<file path="src/rtl/datapath_ctrl.sv">
// datapath_ctrl: sequencing controller for the arithmetic datapath.
//
// A rising edge on start latches op and drives the decoder selects. After
// one settle cycle the controller pulses the result-register load. It then
// runs the external blink counter for BLINKS full lt_200 periods, driving
// led from lt_50. A rising edge on reg_clear_req while idle produces a
// one-cycle result-register clear strobe.
//
// Optional feature macro: DP_CTRL_SIGN_LED_EN
//   defined   - neg_led captures sign on the LOAD->BLINK edge and is
//               cleared by a register-clear cycle.
//   undefined - neg_led is tied low and sign is ignored.
//
// Parameters:
//   BLINKS        number of lt_200 periods blinked per load (1..15)
// Ports:
//   clk           system clock, rising edge
//   clr_n         synchronous active-low reset
//   start         debounced level; rising edge requests an operation
//   op[1:0]       operation select, sampled on the start edge
//   reg_clear_req debounced level; rising edge requests a register clear
//   lt_50         counter < 50M flag from the datapath
//   lt_200        counter < 200M flag from the datapath
//   sign          datapath result sign
//   S_1, S_0      decoder select lines (registered op)
//   ld            result-register load strobe
//   reg_clr       result-register clear strobe
//   cnt_clr       blink-counter clear
//   cnt_inc       blink-counter increment enable
//   led           blink indicator
//   neg_led       negative-result indicator
//   busy          operation in progress
module datapath_ctrl #(
  parameter int unsigned BLINKS = 3
) (
  input  logic       clk,
  input  logic       clr_n,
  input  logic       start,
  input  logic [1:0] op,
  input  logic       reg_clear_req,
  input  logic       lt_50,
  input  logic       lt_200,
  input  logic       sign,
  output logic       S_1,
  output logic       S_0,
  output logic       ld,
  output logic       reg_clr,
  output logic       cnt_clr,
  output logic       cnt_inc,
  output logic       led,
  output logic       neg_led,
  output logic       busy
);

  typedef enum logic [2:0] {
    IDLE  = 3'd0,
    RCLR  = 3'd1,
    SETUP = 3'd2,
    LOAD  = 3'd3,
    BLINK = 3'd4,
    WRAP  = 3'd5
  } state_t;

  localparam logic [3:0] LAST_BLINK = 4'(BLINKS - 1);

  state_t     state;
  state_t     next_state;
  logic       start_prev;
  logic       clr_prev;
  logic       start_edge;
  logic       clear_edge;
  logic [1:0] op_q;
  logic [3:0] blink_cnt;

  // Previous-value flops reset to 1 so a level held high through reset is
  // not mistaken for a fresh request.
  assign start_edge = start & ~start_prev;
  assign clear_edge = reg_clear_req & ~clr_prev;

  always_ff @(posedge clk) begin
    if (!clr_n) begin
      state <= IDLE;
    end else begin
      state <= next_state;
    end
  end

  always_comb begin
    next_state = state;
    ld         = 1'b0;
    reg_clr    = 1'b0;
    cnt_clr    = 1'b1;
    cnt_inc    = 1'b0;
    busy       = 1'b0;
    case (state)
      IDLE: begin
        // Start wins over a simultaneous clear; the clear is dropped.
        if (start_edge) begin
          next_state = SETUP;
        end else if (clear_edge) begin
          next_state = RCLR;
        end
      end
      RCLR: begin
        reg_clr    = 1'b1;
        next_state = IDLE;
      end
      SETUP: begin
        busy       = 1'b1;
        next_state = LOAD;
      end
      LOAD: begin
        busy       = 1'b1;
        ld         = 1'b1;
        next_state = BLINK;
      end
      BLINK: begin
        busy    = 1'b1;
        cnt_inc = 1'b1;
        cnt_clr = 1'b0;
        if (!lt_200) begin
          next_state = WRAP;
        end
      end
      WRAP: begin
        busy = 1'b1;
        if (blink_cnt == LAST_BLINK) begin
          next_state = IDLE;
        end else begin
          next_state = BLINK;
        end
      end
      default: begin
        next_state = IDLE;
      end
    endcase
  end

  always_ff @(posedge clk) begin
    if (!clr_n) begin
      start_prev <= 1'b1;
      clr_prev   <= 1'b1;
      op_q       <= '0;
      blink_cnt  <= '0;
      led        <= 1'b0;
    end else begin
      // Edges arriving outside IDLE are consumed here and never queued.
      start_prev <= start;
      clr_prev   <= reg_clear_req;
      if (state == IDLE && start_edge) begin
        op_q <= op;
      end
      if (state == LOAD) begin
        blink_cnt <= '0;
      end else if (state == WRAP) begin
        blink_cnt <= blink_cnt + 4'd1;
      end
      led <= (state == BLINK) & lt_50;
    end
  end

  assign S_1 = op_q[1];
  assign S_0 = op_q[0];

`ifdef DP_CTRL_SIGN_LED_EN
  always_ff @(posedge clk) begin
    if (!clr_n) begin
      neg_led <= 1'b0;
    end else if (state == LOAD) begin
      neg_led <= sign;
    end else if (state == RCLR) begin
      neg_led <= 1'b0;
    end
  end
`else
  logic unused_sign;
  assign unused_sign = sign;
  assign neg_led     = 1'b0;
`endif

endmodule

</file>
<file path="config.mk">
export PLATFORM = asap7
export DESIGN_NAME = datapath_ctrl
export DESIGN_NICKNAME = d
export VERILOG_FILES = /design/src/rtl/datapath_ctrl.sv
export SDC_FILE = /design/constraint.sdc
export NUM_CORES = 1
export LEC_CHECK = 0
export BUFFER_PORTS_ARGS = -buffer_cell BUFx2_ASAP7_75t_R
export CAP_MARGIN = 20
export CORE_MARGIN = 0.5
export CORE_UTILIZATION = 35
export CORNER = BC
export DETAILED_ROUTE_END_ITERATION = 12
export GPL_TIMING_DRIVEN = 0
export PLACE_DENSITY_LB_ADDON = 0.1
export SKIP_CTS_REPAIR_TIMING = 1
export SLEW_MARGIN = 40
export SYNTH_ARGS = -nofsm -noshare
export SYNTH_HDL_FRONTEND = slang
export SYNTH_SLANG_ARGS = --single-unit
</file>
<file path="constraint.sdc">
# times in ps, capacitances in fF
create_clock -name clk -period 190 [get_ports clk]
set_input_delay 9.5 -clock clk [delete_from_list [all_inputs] [get_ports clk]]
set_output_delay 9.5 -clock clk [all_outputs]
set_load 0.5 [all_outputs]
</file>
==> impl_metrics.toml, run 1 <==
[finish]
diodes = 0
fin_nets = 106
syn_to_final_growth_pct = 36.3
fin_area_um2 = 11.5
layout.cells.non_filler = 132
drive_gt1_share_pct = 44.8

[yosys]
ys_seq_area_share_pct = 41.5
synth.area.top_cells = "DFFHQNx1 41%, INVx1 5.7%, OA211x2 5.5%"
synth_ff_type = "DFFHQNx1"
synth_compound_area_share_pct = 17.3
synthTopCellsByCount = "12 x DFFHQNx1, 11 x INVx1, 5 x AND3x1, 5 x AO21x1"
synthAdderAreaFrac_pct = 0
yosysMostFrequentCell = "DFFHQNx1"
async_flop_share_pct = 0
netlist_area_um2 = 8.44
yosys.area_share.simple_pct = 26.4
synth.avg_cell_area_um2 = 0.122
synth_nets = 78
synth_comb_area_leader = "simple AND/OR/NAND/NOR gates"
yosysWarnings = 1
synth_top_area_share_pct = 41.5
ys_ff_latch = 12
synth_cells = 69
yosysTopAreaCell = "DFFHQNx1"
synth_xor_area_share_pct = 3.80
synth_cell_types = 21

[floorplan]
die_y_um = 5.91
initial_utilization_pct = 35.7
rows = 18
core-area_um2 = 23.6
io_pins = 18
die_w_um = 5.91
dieArea_um2 = 34.9

[timing]
min_period_ps = 161
tns_ps = 0
worstMarginPinSlew_ps = 38.3
drv_slew = 0
post-route-period-util_pct = 85.0
fin_skew_ps = 2.40
max_freq_mhz = 6190
rsz0062_at_grt = "false"
slew_headroom_pct = 88.0
setup_viol = 0
whs_ps = 5.68
finalHoldViolations = 0

[place]
placed_cell_area_um2 = 10.6
place_congestion = 0.472
placed_cells = 120
portBuffers = 15
dp_hpwl_um = 104

[pwr]
ir_worst_vdd_v = 0.00620
p_per_area_mw_per_mm2 = 16800
p_leak_nw = 7.04

[worst_setup_path]
reg2reg_depth = 4
startpoint_type = "register"
r2r-start = "blink_cnt[0]"
crit_required_ps = 214
cp-end-kind = "register"
rrSetupSlack_ps = 29
timing.rr.end = "blink_cnt[3]"
worstPathArrival_ps = 185
critical_path_class = "register to register"
crit_fanout = 6

[clock_tree]
clock_latency_ps = 31
numCtsBuffers = 3
h-tree-depth = 1
cts_tree = "built"
cts_root_buf = "BUFx2"
cts.path.max_buffers = 2
clk_pin_slew_ps = 16
clock_sinks = 12

[run]
maxCapViolCount = 0

[route]
vias_per_cell = 5.04
routedWlPerCell_um = 1.12
postRouteAntennaNets = 0
wl_m4_um = 9
totalWireLength_um = 148
drc = 0
via_count = 665
drt_pre_antenna_iters = 2
drt_iter0_drc = 12
wl_m3_um = 67
wirelength_m2_um = 66

[worst_hold_path]
whs_path_depth = 3
min_from = "reg_clear_req"
hp-class = "input port to register"
hold_end = "clr_prev"

[grt]
grt_first_pass_wirelength_um = 257
grt_max_degree = 11
groute.usage.overall_pct = 5.76
grt_overflow = 0
grt_pass1_vias = 588

[status]
status = "finished clean"
-- how the worst max path moves through the flow --
stage	startpoint	endpoint	slack, ps	cells after the start
6_report	blink_cnt[0]	blink_cnt[3]	29	4
3_5_place_dp	blink_cnt[0]	blink_cnt[3]	24	4
5_1_grt	blink_cnt[0]	blink_cnt[3]	25	4
3_3_place_gp	blink_cnt[0]	blink_cnt[3]	25	4
4_1_cts	blink_cnt[0]	blink_cnt[3]	28	4
2_1_floorplan	blink_cnt[0]	blink_cnt[3]	31	4
-- kinds of logic after synthesis --
kind of cell / after synthesis
simple gates: 24
compound gates: 14
other cells: 1
buf+inv: 16
xor+xnor: 2
flops: 12
-- registers in the layout (all words and copies together), names as in the netlist --
name and flops:
start_prev 1, led 1, state 3, op_q 2, clr_prev 1, blink_cnt 4
-- critical path, stage by stage, from the launching register on --
cell      delay, ps
DFFHQNx1         50
OR4x1            34
OR3x1            26
XOR2x2           26
AND3x2           20
-- layer usage --
layer	global-route usage, %	vias up	part of all wire [%]
M3	10.2	32	45
M6	0	0	0
M5	2.40	0	3.4
M2	14.1	340	45
M7	0	-	0
M1	-	285	-
M4	1.84	8	6.1
-- power breakdown --
part	internal, W	switching [W]
Combinational	0.0000147	0.0000122
Sequential	0.0000982	0.00000125
Clock	0.0000339	0.0000334
Total	0.000147	0.0000468
-- per-stage QoR --
step	worst slack, ps	power [W]	utilization [%]
detailed placement	24.2	0.000127	44.8
finish	28.5	0.000194	48.7
CTS	28.4	0.000191	46.2
global route	25.1	0.000199	48.7
global placement	25.0	0.000127	44.8
floorplan	30.6	0.000119	-
-- final cells by class --
cell class / instances / area, um^2
repair buffers: 23 / 1.68
well taps: 36 / 1.05
clock buffers: 4 / 0.335
plain buffers: 4 / 0.335
tie cells: 1 / 0.0437
inverters: 12 / 0.554
fillers: 132 / 12.1
flip-flops and latches: 12 / 3.50
multi-input cells: 40 / 4.01
-- cell usage in the layout, fill, tap and decap left out --
cell type	count
AOI21x1	2
DFFHQNx1	12
TIELOx1	1
OR3x1	4
NOR2x1	1
OR2x2	2
BUFx2	29
AND3x2	1
AND4x1	3
OR4x1	3
NAND2x1	4
INVx1	11
INVx3	1
OA21x2	2
AND5x1	1
BUFx4f	2
AND3x1	5
OAI21x1	1
AO21x1	5
OA211x2	4
XOR2x2	2
(Power assumes the default switching activity.)
==> run 2: changes to the inputs <==
==> constraint.sdc (replaced) <==
# times in ps, capacitances in fF
create_clock -name clk -period 140 [get_ports clk]
set_input_delay 7 -clock clk [delete_from_list [all_inputs] [get_ports clk]]
set_output_delay 7 -clock clk [all_outputs]
set_load 0.5 [all_outputs]
==> run 2 against run 1 <==
The run now ends with setup timing unresolved. Clock power is 37% higher. Total power is 38% higher. Cell area is 7.2% higher. Critical path depth stayed put. Critical path type unchanged. Largest power group unchanged.
==> impl_metrics.toml, run 2 (synthesis gave the netlist of run 1 again) <==
[worst_setup_path]
path_cells = "OR4x1, OR3x1, XOR2x2, AND3x2"
max_stage_delay_ps = 48
critical_path_class = "register to register"
crit_fanout = 4
cp-end-kind = "register"
startpoint_type = "register"
worstPathArrival_ps = 180
slowest_stage = "DFFHQNx1"
crit_required_ps = 166

[place]
placed_cell_area_um2 = 10.6
placed_cells = 120
portBuffers = 15
place_ws_ps = -22.4
place_congestion = 0.477
dp_hpwl_um = 108

[finish]
diodes = 0
largest-register = "blink_cnt"
fin_nets = 112
layout_common_cells = "25 x BUFx2, 11 x DFFHQNx1, 9 x BUFx3"
largestRegisters = "blink_cnt (4), state (3), op_q (2)"
syn_to_final_growth_pct = 46.1
drive_gt1_share_pct = 53.9
layout_commonest_cell = "BUFx2"
fin_area_um2 = 12.3
layout.cells.non_filler = 138
largest_reg_flops = 4

[floorplan]
die_y_um = 5.91
die_w_um = 5.91
initial_utilization_pct = 35.7
rows = 18
core-area_um2 = 23.6
dieArea_um2 = 34.9
io_pins = 18

[grt]
grt_pass1_vias = 607
grt_first_pass_wirelength_um = 253
grt_overflow = 0
grt_max_degree = 11
groute.usage.overall_pct = 6.02

[status]
violations = "setup timing"
status = "finished with violations"

[pwr]
p_per_area_mw_per_mm2 = 21700
power_w = 0.000267
p_leak_nw = 8.46
ir_worst_vdd_v = 0.00867

[clock_tree]
h-tree-depth = 1
numCtsBuffers = 3
clk_pin_slew_ps = 18
cts.path.max_buffers = 2
cts_tree = "built"
cts_root_buf = "BUFx2"
clock_sinks = 12
clock_latency_ps = 31

[route]
postRouteAntennaNets = 0
drc = 0
drt_pre_antenna_iters = 2
totalWireLength_um = 153
routedWlPerCell_um = 1.11
wl_m3_um = 68
drt_iter0_drc = 6
vias_per_cell = 5.09
via_count = 702
wirelength_m2_um = 67
wl_m4_um = 11

[run]
maxCapViolCount = 0

[timing]
min_period_ps = 155
post-route-period-util_pct = 110
tns_ps = -42.2
max_freq_mhz = 6470
finalHoldViolations = 0
rsz0062_at_grt = "true"
drv_slew = 0
fin_skew_ps = 2.26
worst_slack_ps = -14.6
setup_viol = 5
slew_headroom_pct = 88.1
worstMarginPinSlew_ps = 37.9

[worst_hold_path]
hp-class = "input port to register"
==> run 2: cell count changes in the layout (fill, tap and decap cells not counted), moves of 3 or more <==
cell	delta
INVx2	+3
BUFx2	-4
BUFx3	+9
INVx1	-3
==> run 2: critical path: cells and delay by family, from the launching register on <==
family,cells,cell delay (ps)
simple gates,3,76
xor+xnor,1,25
flops,1,48
==> run 2: through the flow <==
step / hold slack (ps) / utilization (%)
floorplan: 6.46 / -
global placement: 19.4 / 44.8
detailed placement: 19.4 / 44.8
CTS: -16.6 / 46.2
global route: 0.806 / 52.2
finish: 2.56 / 52.2
==> run 2: power breakdown <==
group,switching (W),internal (W),total [W],leakage (nW)
Clock,0.0000462,0.0000460,0.0000922,0.217
Sequential,0.00000191,0.000133,0.000135,1.97
Combinational,0.0000173,0.0000229,0.0000401,6.27
==> run 2: layout make-up <==
cell class | instances | area, um^2
tie | 1 | 0.0437
fill | 155 | 11.3
clock buffer | 4 | 0.335
buffer | 4 | 0.423
sequential | 12 | 3.51
inverter | 12 | 0.598
timing repair buffer | 29 | 2.23
tap | 36 | 1.05
multi-input combinational | 40 | 4.14
==> run 2: path summary, 6_finish.rpt <==
path / from / end / slack [ps] / cells after the start
setup / recovery: state[2] / blink_cnt[3] / -15 / 4
setup reg to reg: state[2] / blink_cnt[3] / -15 / 4
hold / removal: reg_clear_req / clr_prev / 3 / 3
hold reg to reg: blink_cnt[2] / blink_cnt[2] / 49 / 2
==> run 2: per-layer routing <==
layer  vias to the layer above  GRT usage (%)  share of wire (%)
M2                         367           13.8                 44
M3                          27           9.97                 44
M6                           0              0                  0
M7                           -              0                  0
M4                          11           2.82                7.2
M1                         297              -                  -
M5                           0           3.53                3.9
==> run 3: changes to the inputs <==
==> constraint.sdc (replaced) <==
# times in ps, capacitances in fF
create_clock -name clk -period 130 [get_ports clk]
set_input_delay 6.5 -clock clk [delete_from_list [all_inputs] [get_ports clk]]
set_output_delay 6.5 -clock clk [all_outputs]
set_load 0.5 [all_outputs]
==> run 3 against run 2 <==
The run still ends with setup timing unresolved. Clock power increased by 5.7%. Wire length decreased by 2.0%. Fmax decreased by 1.1%. First-iteration DRC count is the same. Total power rose by 7.3%. Flip-flop and latch count is the same. Clock skew is 0.64 ps lower. Critical path type unchanged. Critical endpoint unchanged. Register-to-register slack worse by 12 ps.
==> impl_metrics.toml, run 3 (synthesis gave the netlist of run 1 again) <==
[status]
status = "finished with violations"
violations = "setup timing"

[finish]
largest-register = "blink_cnt"
largestRegisters = "blink_cnt (4), state (3), op_q (2)"
syn_to_final_growth_pct = 45.4
layout.cells.non_filler = 137
drive_gt1_share_pct = 52.5
diodes = 0
largest_reg_flops = 4
layout_common_cells = "25 x BUFx2, 12 x DFFHQNx1, 8 x INVx1, 8 x BUFx3, 5 x AO21x1"
n_fill_cell = 144
fin_nets = 111
layout_commonest_cell = "BUFx2"

[timing]
post-route-period-util_pct = 120
setup_viol = 10
worst_slack_ps = -26.3
finalHoldViolations = 0
rsz0062_at_grt = "true"
max_freq_mhz = 6400
slew_headroom_pct = 88.1
drv_slew = 0
fin_skew_ps = 1.62
worstMarginPinSlew_ps = 37.9
whs_ps = 2.39
min_period_ps = 156

[run]
maxCapViolCount = 0

[pwr]
p_leak_nw = 8.35
ir_worst_vdd_v = 0.00876
p_per_area_mw_per_mm2 = 23400

[floorplan]
rows = 18
io_pins = 18
dieArea_um2 = 34.9
initial_utilization_pct = 35.7
die_w_um = 5.91
die_y_um = 5.91
core-area_um2 = 23.6

[clock_tree]
clk_pin_slew_ps = 17
cts_root_buf = "BUFx2"
numCtsBuffers = 3
cts_tree = "built"
h-tree-depth = 1
cts.path.max_buffers = 2
clock_sinks = 12
clock_latency_ps = 30

[worst_setup_path]
crit_fanout = 5
worstPathArrival_ps = 180
reg2reg_depth = 4
path_cells = "OR4x1, OR3x1, XOR2x2, AND3x2"
rrSetupSlack_ps = -26
cp-end-kind = "register"
max_stage_delay_ps = 47
crit_required_ps = 153
slowest_stage = "DFFHQNx1"
critical_path_class = "register to register"
startpoint_type = "register"

[route]
totalWireLength_um = 150
wl_m3_um = 68
via_count = 699
postRouteAntennaNets = 0
drt_pre_antenna_iters = 2
routedWlPerCell_um = 1.09
vias_per_cell = 5.10
drt_iter0_drc = 6
drc = 0
wl_m4_um = 10
wirelength_m2_um = 65

[place]
place_congestion = 0.476
place_ws_ps = -32.1
placed_cells = 120
dp_hpwl_um = 104
portBuffers = 15

[grt]
grt_pass1_vias = 633
grt_first_pass_wirelength_um = 243
grt_max_degree = 11
grt_overflow = 0
groute.usage.overall_pct = 5.63

[worst_hold_path]
hp-class = "input port to register"
whs_path_depth = 3
-- run 3: cell count changes in the layout (fill, tap and decap cells not counted), sizes merged --
cell,delta
BUF,-1
-- run 3: path summary, 6_finish.rpt --
path / from / end
worst max-delay path: blink_cnt[0] / blink_cnt[3]
worst min-delay path: reg_clear_req / clr_prev
worst min register to register: blink_cnt[2] / blink_cnt[2]
worst max register to register: blink_cnt[0] / blink_cnt[3]
-- run 3: worst max-delay path: cells and delay by family, from the launching register on --
kind / cells / cell delay (ps)
XOR/XNOR: 1 / 25
AND/OR/NAND/NOR: 3 / 76
flip-flops: 1 / 47
-- run 3: layout make-up --
class / count / area [um^2] / share of cell area [%]
Multi-Input combinational cell: 40 / 4.14 / 33.7
Sequential cell: 12 / 3.50 / 28.5
Timing Repair Buffer: 28 / 2.14 / 17.5
Tap cell: 36 / 1.05 / 8.55
Inverter: 12 / 0.612 / 4.99
Buffer: 4 / 0.452 / 3.68
Clock buffer: 4 / 0.335 / 2.73
Tie cell: 1 / 0.0437 / 0.356
-- run 3: where the power goes --
part	switching, W	leakage, nW	internal, W	total, W
logic	0.0000187	6.21	0.0000251	0.0000438
registers	0.00000211	1.92	0.000144	0.000146
clock network	0.0000480	0.217	0.0000495	0.0000975
-- run 3: metal layers --
metal	GRT usage, %	share of wire [%]
M4	2.94	6.7
M5	2.77	3.3
M2	12.3	43
M6	0	0
M3	9.97	45
M7	0	0
-- run 3: through the flow --
stage	setup TNS, ps	power, W	util (%)	area [um^2]
floorplan	-32.0	0.000175	-	8.51
global placement	-51.6	0.000186	45.1	10.7
detailed placement	-51.4	0.000186	45.1	10.7
CTS	-141	0.000281	46.5	11.0
global route	-170	0.000297	52.0	12.3
finish	-106	0.000287	52.0	12.3
